==> config.mk <==
export PLATFORM = ihp-sg13g2
export DESIGN_NAME = mealy_step_scheduler
export DESIGN_NICKNAME = d
export VERILOG_FILES = /design/src/rtl/mealy_step_scheduler.sv
export SDC_FILE = /design/constraint.sdc
export NUM_CORES = 1
export LEC_CHECK = 0
export BUFFER_PORTS_ARGS = -buffer_cell sg13g2_buf_1
export CORE_AREA = 30 30 97 100
export DETAILED_ROUTE_END_ITERATION = 10
export DIE_AREA = 0 0 127 130
export MAX_ROUTING_LAYER = Metal4
export PLACE_DENSITY = 0.75
export SETUP_SLACK_MARGIN = 0.1
export SYNTH_ARGS = -nofsm -noshare
export SYNTH_HDL_FRONTEND = slang
export SYNTH_SLANG_ARGS = --single-unit
==> constraint.sdc <==
create_clock -name clk -period 1.2 [get_ports clk]
set_input_delay 0.06 -clock clk [delete_from_list [all_inputs] [get_ports clk]]
set_output_delay 0.06 -clock clk [all_outputs]
set_load 0.005 [all_outputs]
==> src/rtl/mealy_step_scheduler.sv <==
// Round-robin scheduler feeding a shared 4-state step-counting FSM with gapped step pulses.
// Optional abort input/aborted output are built when MEALY_STEP_SCHED_ABORT_EN is defined.
module mealy_step_scheduler #(
  parameter int unsigned LEN_W = 4,
  parameter int unsigned GAP_W = 3
) (
  input  logic             clk,
  input  logic             rst,
  input  logic             req0_valid,
  input  logic [LEN_W-1:0] req0_len,
  output logic             req0_ready,
  input  logic             req1_valid,
  input  logic [LEN_W-1:0] req1_len,
  output logic             req1_ready,
  input  logic [GAP_W-1:0] gap,
  output logic             step_out,
  output logic             fsm_rst,
  output logic             busy,
  output logic             grant_id,
  output logic             done,
  output logic [1:0]       shadow_state
`ifdef MEALY_STEP_SCHED_ABORT_EN
  ,
  input  logic             abort,
  output logic             aborted
`endif
);

  typedef enum logic [2:0] {StInit, StIdle, StStep, StGap, StDone} state_e;

  state_e           state_q;
  logic [LEN_W-1:0] remaining_q;
  logic [GAP_W-1:0] gap_cfg_q;
  logic [GAP_W-1:0] gap_cnt_q;
  logic             win1;
  logic             accept;
  logic [LEN_W-1:0] acc_len;
  logic             abort_hit;

`ifdef MEALY_STEP_SCHED_ABORT_EN
  assign abort_hit = abort;
`else
  assign abort_hit = 1'b0;
`endif

  // On a tie the requester that did not own the last burst wins.
  always_comb begin
    win1       = req1_valid & (~req0_valid | ~grant_id);
    req1_ready = (state_q == StIdle) & win1;
    req0_ready = (state_q == StIdle) & req0_valid & ~win1;
    accept     = req0_ready | req1_ready;
    acc_len    = win1 ? req1_len : req0_len;
  end

  always_ff @(posedge clk or negedge rst) begin
    if (!rst) begin
      state_q      <= StInit;
      remaining_q  <= '0;
      gap_cfg_q    <= '0;
      gap_cnt_q    <= '0;
      step_out     <= 1'b0;
      fsm_rst      <= 1'b1;
      busy         <= 1'b0;
      grant_id     <= 1'b0;
      done         <= 1'b0;
      shadow_state <= 2'd0;
    end else begin
      step_out <= 1'b0;
      done     <= 1'b0;
      unique case (state_q)
        StInit: begin
          fsm_rst <= 1'b0;
          state_q <= StIdle;
        end
        StIdle: begin
          if (accept) begin
            grant_id    <= win1;
            busy        <= 1'b1;
            remaining_q <= acc_len;
            gap_cfg_q   <= gap;
            if (acc_len == '0) begin
              state_q <= StDone;
              done    <= 1'b1;
            end else begin
              state_q  <= StStep;
              step_out <= 1'b1;
            end
          end
        end
        StStep: begin
          remaining_q  <= remaining_q - LEN_W'(1);
          // Mirrors the FSM: S0->S1->S2->S3, then S3 wraps to S1.
          shadow_state <= (shadow_state == 2'd3) ? 2'd1 : shadow_state + 2'd1;
          if (remaining_q == LEN_W'(1) || abort_hit) begin
            state_q <= StDone;
            done    <= 1'b1;
          end else if (gap_cfg_q == '0) begin
            state_q  <= StStep;
            step_out <= 1'b1;
          end else begin
            state_q   <= StGap;
            gap_cnt_q <= gap_cfg_q;
          end
        end
        StGap: begin
          if (abort_hit) begin
            state_q <= StDone;
            done    <= 1'b1;
          end else if (gap_cnt_q == GAP_W'(1)) begin
            state_q  <= StStep;
            step_out <= 1'b1;
          end else begin
            gap_cnt_q <= gap_cnt_q - GAP_W'(1);
          end
        end
        StDone: begin
          busy    <= 1'b0;
          state_q <= StIdle;
        end
        default: state_q <= StInit;
      endcase
    end
  end

`ifdef MEALY_STEP_SCHED_ABORT_EN
  // A burst counts as cut short only if steps were still pending when abort hit.
  always_ff @(posedge clk or negedge rst) begin
    if (!rst) begin
      aborted <= 1'b0;
    end else if (state_q == StDone) begin
      aborted <= 1'b0;
    end else if (abort && ((state_q == StStep && remaining_q != LEN_W'(1)) ||
                           state_q == StGap)) begin
      aborted <= 1'b1;
    end
  end
`endif

endmodule

# Yosys cells after proc, flatten, opt, wreduce, memory -nomap -nowiden
# Cells that the tools add are included.
# totals
input_bits	15
regBits	20
out_inout_bits	9
elab_cells	72
# classes
n_bitwise	9
eq_ne	12
reduce_logical	12
mux	26
addsub	3
# ops
op	n
two-way mux 3 bit	7
one-hot mux 3 bit (4 select lines)	1
two-way mux 1 bit	10
!= test 2 bit (second input constant)	5
two-way mux 4 bit	2
one-hot mux 4 bit (2 select lines)	1
AND reduction 2 bit	4
== test 3 x 1 -> 1 bit (second input constant)	2
== test 3 x 2 -> 1 bit (second input constant)	2
zero test 3 bit	2
one-hot mux 3 bit (2 select lines)	1
nonzero test 2 bit	3
bitwise AND 1 bit	4
== test 4 x 1 -> 1 bit (second input constant)	1
zero test 4 bit	1
one-hot mux 1 bit (2 select lines)	2
AND reduction 4 bit	1
subtractor 4 x 1 -> 4 bit (second input constant)	1
== test 3 bit (second input constant)	1
inverter 1 bit	3
one-hot mux 1 bit (3 select lines)	1
subtractor 3 x 1 -> 3 bit (second input constant)	1
adder 2 x 1 -> 2 bit (second input constant)	1
== test 2 bit (second input constant)	1
other kinds (3)	4

# Depth between registers and ports, before layout
# Gate-level depths: netlist of run 1.
# depth
depth_word	8
mapped_depth	6
depth_no_buf	5

# Least setup slack after synthesis of run 1
# No wires, ideal clock.
# synth_path
kind	register to register
start	register state_q[1]
end	register gap_cnt_q[0]
setup_time_ps	119
path_stages_with_launch	7
setup_slack_ps	174
n_path_buf	1
arrival_ps	907
synth_period_minus_slack_ps	1026
required_ps	1081
path_cell_list	dfrbpq_1 > nor2b_2 > and2_2 > buf_8 > nand3b_1 > and2_1 > a21o_1
# synth_via
elab_chain_cells	3
word_cells_on_any_way	8
cone_classes	5 x eq/ne; 1 x mux; 2 x reduce/logical
# synth_rtl
item	line_no	rtl
from (decl)	31	state_e state_q;
from (signal assigned)	57	state_q <= StInit;
from (signal assigned)	73	state_q <= StIdle;
from (signal assigned)	82	state_q <= StDone;
== test 3 x 2 -> 1 bit	70	unique case (state_q)
!= test 2 bit (no source line) or nonzero test 2 bit (tied branches)	n/a	
AND reduction 4 bit (no source line)	n/a	
to (signal assigned)	102	gap_cnt_q <= gap_cfg_q;
to (signal assigned)	113	gap_cnt_q <= gap_cnt_q - GAP_W'(1);
to (decl)	34	logic [GAP_W-1:0] gap_cnt_q;
# Several ways; a longest one is shown, not always the timed one.
# A chain may end at the register's enable or synchronous reset.

# Worst setup path in the final report of run 1
# Ends and elaborated chain as after synthesis.

==> metrics.md, run 1 <==
| Metric | Value |
|---|---|
| # rows | `18` |
| Post-synth cell types | `24` |
| Relative slew slack | `0.902` |
| Starting Density | `0.422` |
| Num CTS Buffers | `5` |
| Clock tree from TritonCTS | `done` |
| Critical-path maximum fanout | `6` |
| Worst Max-Slew Pin Slew | `0.246 ns` |
| Drt via density | `6.26` |
| Die ar. | `16500 sq um` |
| Final estimated routing congestion in global placement | `0.590` |
| Post-synth top area cell | `dfrbpq_1` |
| Area share of xor/xnor cells in the synthesized design | `0` |
| Min cycle time layout | `1.04 ns` |
| Tap Count | `0` |
| Worst EP required | `1.27 ns` |
| Status | `completed` |
| Gate Count Post-Synth | `114` |
| Slew Viols, Final | `0` |
| Crit path kind | `flip-flop to flip-flop` |
| Setup Slack @ Placement | `0.104 ns` |
| Antenna Nets Post-Route | `0` |
| Vias in the first global route | `939` |
| Hold Crit Class | `primary input to flip-flop` |
| Ant diodes | `0` |
| Sequential-to-total area share from yosys stat | `0.511` |
| Share of cells above drive strength 1 | `0.0946` |
| Final setup vio count | `0` |
| Syn Nets | `129` |
| First-pass GRT wire length | `5930 um` |
| Clk root buf | `buf_2` |
| Simple-Gate Fraction of Synth Area | `0.260` |
| Detailed-route DRC error count | `0` |
| H-tree levels | `2` |
| Filler cell count | `268` |
| Global Route Usage Sum | `0.0449` |
| Largest net degree at the start of global routing | `9` |
| Worst skew pair latency | `0.19 ns` |
| Largest family of logic cells by synthesized area | `simple AND/OR/NAND/NOR gates` |
| Area Growth Syn to Fin | `13.2%` |
| CTS Sinks | `20` |
| Mean post-synth cell area | `16.8 sq um` |
| Multiplexer share of the synthesized area | `0.0757` |
| Wirelength, routed | `3840 um` |
| Dpl hpwl | `3060 um` |
| Largest cells by area after synthesis | `dfrbpq_1 (51%), mux2_1 (7.6%), o21ai_1 (4.3%)` |
| Routed via count | `927` |
| Iter 0 DRT Violations | `74` |
| Final #Nets | `165` |
| Unrepaired setup endpoints after global routing | `true` |
| Wire length per cell | `25.9 um` |
| Worst Hold Margin | `0.0564 ns` |
| Drt first pass iters | `4` |
| Pins over their fanout limit | `0` |
| Synthesis-stage register bit count | `20` |
| Compound-gate portion of the synthesized area | `0.121` |
| Setup TNS Final | `0 ns` |
| Worst EP arrival | `1.11 ns` |
| Total core area | `4540 sq um` |
| Global route overflow | `0` |
| Overall Power | `0.00246 W` |
| Die height | `130 um` |
| Clock skew | `0.0124 ns` |
| PortBufs | `23` |
| Crit end category | `flip-flop` |
| Fmax | `961 MHz` |
| Area share of the largest cell type after synthesis | `0.511` |
| Startpoint types | `flip-flop` |
| PwrDens | `1130 nW/um^2` |
| Initial antenna violation count | `0` |
| Max_cap viols | `0` |
| Final Non-Filler Cells | `148` |
| Max IR drop VDD | `0.00724 V` |
| Top-level I/O count | `24` |
| DIE WIDTH | `127 um` |
| Mapped cell area | `1920 sq um` |
| Ys Warns | `1` |
| Endpoints failing hold | `0` |
| Clock buffer depth | `2` |
| Leakage | `157 nW` |
| Period utilisation layout | `0.867` |
| Post-route setup slack | `0.159 ns` |
| Cells after DPL | `141` |
| Reg clk slew, reported paths | `0.06 ns` |
-- Yosys cell counts --
| master | number |
|---|---|
| a21o_1 | 2 |
| nor2b_2 | 1 |
| nand3b_1 | 2 |
| nand2b_1 | 6 |
| nor3_1 | 8 |
| a21oi_1 | 7 |
| nand3_1 | 4 |
| a22oi_1 | 3 |
| and2_2 | 1 |
| and2_1 | 4 |
| nor3_2 | 1 |
| nand2_1 | 9 |
| inv_1 | 7 |
| o21ai_1 | 9 |
| and3_1 | 2 |
| a221oi_1 | 2 |
| nor2_1 | 10 |
| mux2_1 | 8 |
| or2_1 | 2 |
| nor4_1 | 3 |
| buf_8 | 1 |
| dfrbpq_1 | 20 |
| nand2_2 | 1 |
| nor2b_1 | 1 |
-- layout make-up --
type,count,area [sq um],share of cell area
timing repair buffer,30,220,0.101
multi-input combinational,86,887,0.409
clock buffer,5,45.4,0.0209
sequential,20,982,0.452
inverter,7,38.1,0.0175
-- cells in the final DEF, fill, tap and decap left out --
cell,instances
or2_1,2
a21o_1,2
nand2b_2,1
nor2_2,1
buf_2,6
nand2b_1,5
o21ai_1,9
mux2_1,8
nor3_2,1
dfrbpq_1,19
and2_1,3
a221oi_1,2
nor3_1,8
nand2_2,1
a22oi_1,3
dfrbpq_2,1
and2_2,2
nor2b_2,1
nor4_1,3
nor2b_1,1
a21oi_1,7
nand3_1,4
nor2_1,9
nand3b_1,2
and3_1,2
nand2_1,9
inv_1,7
buf_1,29
-- report_power, final --
| part | switching [W] | internal, W |
|---|---|---|
| clock network | 0.000138 | 0.0000831 |
| logic | 0.000428 | 0.000382 |
| registers | 0.000156 | 0.00127 |
| total | 0.000722 | 0.00174 |
-- per-layer routing --
| metal | vias up | global-route usage | wire (um) |
|---|---|---|---|
| Metal1 | 487 | - | - |
| Metal2 | 421 | 0.0803 | 2190 |
| Metal3 | 19 | 0.0491 | 1550 |
| Metal4 | 0 | 0.00406 | 97 |
| Metal5 | - | - | 0 |
-- critical path, cell delays in order (launching register included) --
cell      delay [ns]
dfrbpq_2        0.23
nor2b_2         0.15
and2_2          0.15
nand3b_1        0.14
and2_2          0.14
a21o_1          0.11
-- sequential cells by signal, indices dropped and copies added (netlist names) --
signal        cells
busy              1
done              1
fsm_rst           1
gap_cfg_q         3
gap_cnt_q         3
grant_id          1
remaining_q       4
shadow_state      2
state_q           3
step_out          1
-- metrics by stage --
stage	area, sq um	utilization
floorplan	1920	-
global placement	2100	0.462
detailed placement	2100	0.462
CTS	2150	0.474
global route	2170	0.478
finish	2170	0.478
-- path summary, 6_finish.rpt --
path                       slack [ns]        from               to  depth (start not counted)
hold reg to reg                  0.29     fsm_rst          fsm_rst                          1
hold / removal                   0.06      gap[2]     gap_cfg_q[2]                          2
min in group asynchronous        0.14         rst  shadow_state[1]                          1
setup / recovery                 0.16  state_q[1]     gap_cnt_q[0]                          5
setup reg to reg                 0.16  state_q[1]     gap_cnt_q[0]                          5
max in group asynchronous        0.75         rst   remaining_q[2]                          2
-- logic make-up after synthesis --
group / count (synthesis)
AND/OR/NAND/NOR: 55
AO/OA/AOI/OAI: 23
flip-flops: 20
multiplexers: 8
buffers and inverters: 8
-- repair_timing --
action,in CTS,in global routing
pin swaps,0,1
hold buffers,0,0
setup buffers,1,1
setup endpoints to repair,3,10
resized for setup,0,5
gates cloned,0,0
No activity file was read; power rests on OpenSTA's default activity.
==> run 2: changes to the inputs <==
--- a/config.mk
+++ b/config.mk
@@ -10,7 +10,7 @@
 export DETAILED_ROUTE_END_ITERATION = 10
 export DIE_AREA = 0 0 127 130
 export MAX_ROUTING_LAYER = Metal4
-export PLACE_DENSITY = 0.75
+export PLACE_DENSITY = 0.78
 export SETUP_SLACK_MARGIN = 0.1
 export SYNTH_ARGS = -nofsm -noshare
 export SYNTH_HDL_FRONTEND = slang
==> constraint.sdc (replaced) <==
create_clock -name clk -period 0.9 [get_ports clk]
set_input_delay 0.045 -clock clk [delete_from_list [all_inputs] [get_ports clk]]
set_output_delay 0.045 -clock clk [all_outputs]
set_load 0.005 [all_outputs]
==> run 2 against run 1 <==
Net effect: the flow now finishes with violations (negative setup slack); combinational power is 93% higher; total power increased by 53%; non-clock buffer count increased by 30; via count grew 18%; clock-buffer cell count is 2 higher; sequential power up 31%; die area unchanged; maximum frequency decreased by 1.4%; largest cell class unchanged; largest power group unchanged.
==> metrics.md, run 2 (synthesis gave the netlist of run 1 again) <==
| Metric | Value |
|---|---|
| Clock buffer depth | `2` |
| Critical-path maximum fanout | `5` |
| Unrepaired setup endpoints after global routing | `true` |
| Most frequent cells in the layout | `buf_1 (48), buf_2 (18), dfrbpq_1 (17)` |
| Max_cap viols | `0` |
| Final setup vio count | `18` |
| Filler cell count | `262` |
| Clock skew | `0.00252 ns` |
| CTS Sinks | `20` |
| Global Route Usage Sum | `0.0516` |
| Crit end category | `flip-flop` |
| Drt via density | `6.09` |
| Dpl hpwl | `3420 um` |
| Cells after DPL | `156` |
| Tap Count | `0` |
| Final Non-Filler Cells | `180` |
| Wire length per cell | `26.6 um` |
| Endpoints failing hold | `0` |
| Failing checks | `negative setup slack` |
| Reg clk slew, reported paths | `0.07 ns` |
| Area Growth Syn to Fin | `30.2%` |
| Final estimated routing congestion in global placement | `0.581` |
| Crit path kind | `flip-flop to flip-flop` |
| Post-route setup slack | `-0.156 ns` |
| First-pass GRT wire length | `6860 um` |
| Share of cells above drive strength 1 | `0.228` |
| Design area | `2500 sq um` |
| Clk root buf | `buf_2` |
| Fin util | `0.550` |
| Slew Viols, Final | `0` |
| Initial antenna violation count | `0` |
| Biggest register | `remaining_q` |
| Hold-fix buffers, CTS | `0` |
| Vias in the first global route | `1045` |
| PortBufs | `23` |
| Clock tree from TritonCTS | `done` |
| Global route overflow | `0` |
| Reg area | `985 sq um` |
| Fmax | `947 MHz` |
| Area post-placement | `2240 sq um` |
| Reg2Reg Setup Slack | `-0.16 ns` |
| Most common cell after layout, fill and taps aside | `buf_1` |
| Worst EP required | `0.99 ns` |
| Startpoint types | `flip-flop` |
| Worst Hold Margin | `0.0296 ns` |
| Worst skew pair latency | `0.20 ns` |
| Iter 0 DRT Violations | `65` |
| Die height | `130 um` |
| Number of flip-flops in the largest register | `4` |
| Ant diodes | `0` |
| Status | `complete, but fails checks` |
| Die ar. | `16500 sq um` |
| Leakage | `140 nW` |
| Drt first pass iters | `4` |
| Setup Slack @ Placement | `-0.0229 ns` |
| Max IR drop VDD | `0.0147 V` |
| Hold Crit Class | `primary input to flip-flop` |
| Final #Nets | `195` |
| Worst EP arrival | `1.15 ns` |
| Footprint of the multi-input gates | `947 sq um` |
| Antenna Nets Post-Route | `0` |
| Detailed-route DRC error count | `0` |
| Worst Max-Slew Pin Slew | `0.188 ns` |
| Top-level I/O count | `24` |
| Pins over their fanout limit | `0` |
| Total core area | `4540 sq um` |
| Starting Density | `0.422` |
| Largest net degree at the start of global routing | `9` |
| Min cycle time layout | `1.06 ns` |
| Routed via count | `1097` |
| PwrDens | `1510 nW/um^2` |
| # rows | `18` |
| Relative slew slack | `0.925` |
| DIE WIDTH | `127 um` |
| Num CTS Buffers | `5` |
| Wirelength, routed | `4800 um` |
| Period utilisation layout | `1.17` |
| H-tree levels | `2` |
==> run 2: cell types whose count changed in the layout (fill, tap and decap cells not counted), sizes merged <==
cell | previous run | this run
buf | 35 | 67
==> run 2: layer usage <==
| layer | global-route usage | vias up | routed length (um) |
|---|---|---|---|
| Metal5 | - | - | 0 |
| Metal4 | 0 | 0 | 166 |
| Metal3 | 0.0518 | 28 | 1730 |
| Metal2 | 0.103 | 517 | 2900 |
| Metal1 | - | 552 | - |
==> run 2: final timing paths <==
kind                       startpoint  depth (start not counted)               to
max in group asynchronous         rst                          2       state_q[0]
hold / removal                 gap[2]                          2     gap_cfg_q[2]
hold reg to reg               fsm_rst                          1          fsm_rst
setup / recovery           state_q[2]                          7   remaining_q[0]
min in group asynchronous         rst                          1  shadow_state[1]
setup reg to reg           state_q[2]                          7   remaining_q[0]
==> run 2: area by class of cell <==
type / instances / share of cell area
clock buffers: 7 / 0.0240
inverters: 7 / 0.0153
multi-input cells: 86 / 0.379
flip-flops and latches: 20 / 0.395
repair buffers: 60 / 0.187
==> run 2: through the flow <==
step | power (W) | TNS (ns)
after floorplan | 0.00268 | -0.252
after global placement | 0.00306 | 0
after detailed placement | 0.00314 | -0.103
after CTS | 0.00359 | -0.725
after global routing | 0.00397 | -2.33
final | 0.00378 | -1.29
==> run 2: where the power goes <==
| part | switching (W) | internal, W |
|---|---|---|
| clock network | 0.000211 | 0.000136 |
| logic | 0.000810 | 0.000754 |
| registers | 0.000166 | 0.00170 |
==> run 2: timing repair <==
item,CTS,global route
hold endpoints to repair,0,0
gates resized for setup,9,12
cloned,0,0
endpoints found under the setup margin,21,21
pin swaps,4,8
setup buffers,10,7
==> run 2: critical path, stage by stage, from the launching register on <==
cell and delay (ns):
dfrbpq_2 0.20, nand2b_2 0.13, buf_2 0.10, nor3_2 0.16, buf_1 0.12, nor2_1 0.05, a22oi_1 0.13, nand2b_1 0.08
==> run 3: changes to the inputs <==
--- a/config.mk
+++ b/config.mk
@@ -10,8 +10,9 @@
 export DETAILED_ROUTE_END_ITERATION = 10
 export DIE_AREA = 0 0 127 130
 export MAX_ROUTING_LAYER = Metal4
-export PLACE_DENSITY = 0.78
-export SETUP_SLACK_MARGIN = 0.1
+export PLACE_DENSITY = 0.75
+export RECOVER_POWER = 25
+export SETUP_SLACK_MARGIN = 0.02
 export SYNTH_ARGS = -nofsm -noshare
 export SYNTH_HDL_FRONTEND = slang
 export SYNTH_SLANG_ARGS = --single-unit
==> constraint.sdc (replaced) <==
create_clock -name clk -period 1 [get_ports clk]
set_input_delay 0.05 -clock clk [delete_from_list [all_inputs] [get_ports clk]]
set_output_delay 0.05 -clock clk [all_outputs]
set_load 0.005 [all_outputs]
==> run 3 against run 2 <==
Net effect: the flow now finishes without violations; hold slack improved by 0.0042 ns; non-clock buffer count fell by 23; clock power down 8.1%; via count is 12% lower; largest cell class unchanged; clock skew up 0.0024 ns; register-to-register slack improved by 0.19 ns; combinational power decreased by 29%; routed wire length down 16%; setup slack improved by 0.19 ns.
==> metrics.md, run 3 (synthesis gave the netlist of run 1 again) <==
| Metric | Value |
|---|---|
| Crit end category | `flip-flop` |
| Worst EP arrival | `1.06 ns` |
| Hold-fix buffers, CTS | `0` |
| Global route overflow | `0` |
| Switching share of power | `0.299` |
| Dpl hpwl | `3120 um` |
| Largest net degree at the start of global routing | `9` |
| Final estimated routing congestion in global placement | `0.582` |
| First-pass GRT wire length | `5880 um` |
| Min cycle time layout | `0.968 ns` |
| DIE WIDTH | `127 um` |
| H-tree levels | `2` |
| Leakage | `148 nW` |
| Fin util | `0.506` |
| Endpoints failing hold | `0` |
| Tap Count | `0` |
| Drt first pass iters | `4` |
| Total core area | `4540 sq um` |
| Flop pwr share | `0.546` |
| PortBufs | `23` |
| Design area | `2300 sq um` |
| Filler cell count | `279` |
| Clock buffer depth | `2` |
| Starting Density | `0.422` |
| Antenna Nets Post-Route | `0` |
| Initial antenna violation count | `0` |
| Final #Nets | `172` |
| Worst Max-Slew Pin Slew | `0.228 ns` |
| Top-level I/O count | `24` |
| Slew Viols, Final | `0` |
| Gate power share | `0.353` |
| Biggest register | `remaining_q` |
| Most common cell after layout, fill and taps aside | `buf_1` |
| Unrepaired setup endpoints after global routing | `true` |
| PwrDens | `1370 nW/um^2` |
| Area post-placement | `2140 sq um` |
| Worst Hold Launch | `gap[0]` |
| Setup TNS Final | `0 ns` |
| Hold Crit Class | `primary input to flip-flop` |
| Psw | `0.000938 W` |
| Overall Power | `0.00314 W` |
| Share of cells above drive strength 1 | `0.158` |
| Clock skew | `0.00494 ns` |
| Num CTS Buffers | `5` |
| Relative slew slack | `0.909` |
| Reg clk slew, reported paths | `0.07 ns` |
| Status | `completed` |
| Fmax | `1030 MHz` |
| Die height | `130 um` |
| Iter 0 DRT Violations | `71` |
| Number of flip-flops in the largest register | `4` |
| Critical-path maximum fanout | `6` |
| Final Non-Filler Cells | `158` |
| Clock share of power | `0.102` |
| Internal cell power | `0.00220 W` |
| Area Growth Syn to Fin | `19.9%` |
| Clk root buf | `buf_2` |
| Final setup vio count | `0` |
| Worst skew pair latency | `0.20 ns` |
| Max_cap viols | `0` |
| Startpoint types | `flip-flop` |
| Vias in the first global route | `929` |
| Most frequent cells in the layout | `buf_1 (35), dfrbpq_1 (17), o21ai_1 (9), buf_2 (9), mux2_1 (8)` |
| Drt via density | `6.09` |
| Detailed-route DRC error count | `0` |
| Period utilisation layout | `0.968` |
| Max IR drop VDD | `0.0111 V` |
| Global Route Usage Sum | `0.0449` |
| Wirelength, routed | `4040 um` |
| Routed via count | `962` |
| CTS Sinks | `20` |
| Pins over their fanout limit | `0` |
| # rows | `18` |
| Cells after DPL | `146` |
| Clock tree from TritonCTS | `done` |
| Crit path kind | `flip-flop to flip-flop` |
| Worst EP required | `1.09 ns` |
| Crit path from | `state_q[2]` |
| Die ar. | `16500 sq um` |
| Reg-to-Reg Start | `state_q[2]` |
| Ant diodes | `0` |
| Wire length per cell | `25.6 um` |
[run 3: repair_timing]
| item | CTS | global route |
|---|---|---|
| endpoints found under the hold margin | 0 | 0 |
| resized for setup | 4 | 12 |
| setup buffers | 1 | 3 |
| pin swaps | 0 | 7 |
| endpoints found under the setup margin | 2 | 17 |
[run 3: path summary, 6_finish.rpt]
check | cells after the start | to | slack, ns
max in group asynchronous | 2 | done | 0.57
min reg2reg | 1 | busy | 0.29
min | 2 | gap_cfg_q[0] | 0.03
min in group asynchronous | 1 | shadow_state[1] | 0.12
max reg2reg | 5 | gap_cfg_q[1] | 0.03
max | 5 | gap_cfg_q[1] | 0.03
[run 3: routing by layer]
metal / routed length, um / vias to the layer above / track usage
Metal5: 0 / - / -
Metal3: 1560 / 12 / 0.0476
Metal1: - / 502 / -
Metal2: 2350 / 448 / 0.0830
Metal4: 131 / 0 / 0.00352
[run 3: worst max-delay path: stages, from the launching register on]
cell and delay [ns]:
dfrbpq_2 0.21, nand2b_1 0.11, buf_2 0.10, nor3_2 0.15, buf_8 0.13, mux2_1 0.15
[run 3: metrics by stage]
stage | hold WS [ns] | worst slack [ns]
6_report | 0.0338 | 0.0321
3_3_place_gp | 0.241 | 0.0745
2_1_floorplan | 0.147 | 0.00209
5_1_grt | 0.0156 | -0.0295
4_1_cts | 0.0283 | 0.0180
3_5_place_dp | 0.243 | 0.0604
[run 3: final cells by class]
| type | count | area [sq um] | area share |
|---|---|---|---|
| clock buffers | 8 | 67.1 | 0.0292 |
| flip-flops and latches | 20 | 985 | 0.429 |
| repair buffers | 37 | 292 | 0.127 |
| inverters | 7 | 38.1 | 0.0166 |
| multi-input cells | 86 | 916 | 0.399 |
[run 3: power groups by stage]
stage               Clock (W)  Sequential (W)  Combinational, W
floorplan                   0         0.00168          0.000724
global placement            0         0.00169          0.000953
detailed placement          0         0.00171          0.000981
CTS                  0.000319         0.00170           0.00101
global route         0.000350         0.00174           0.00122
finish               0.000319         0.00171           0.00111
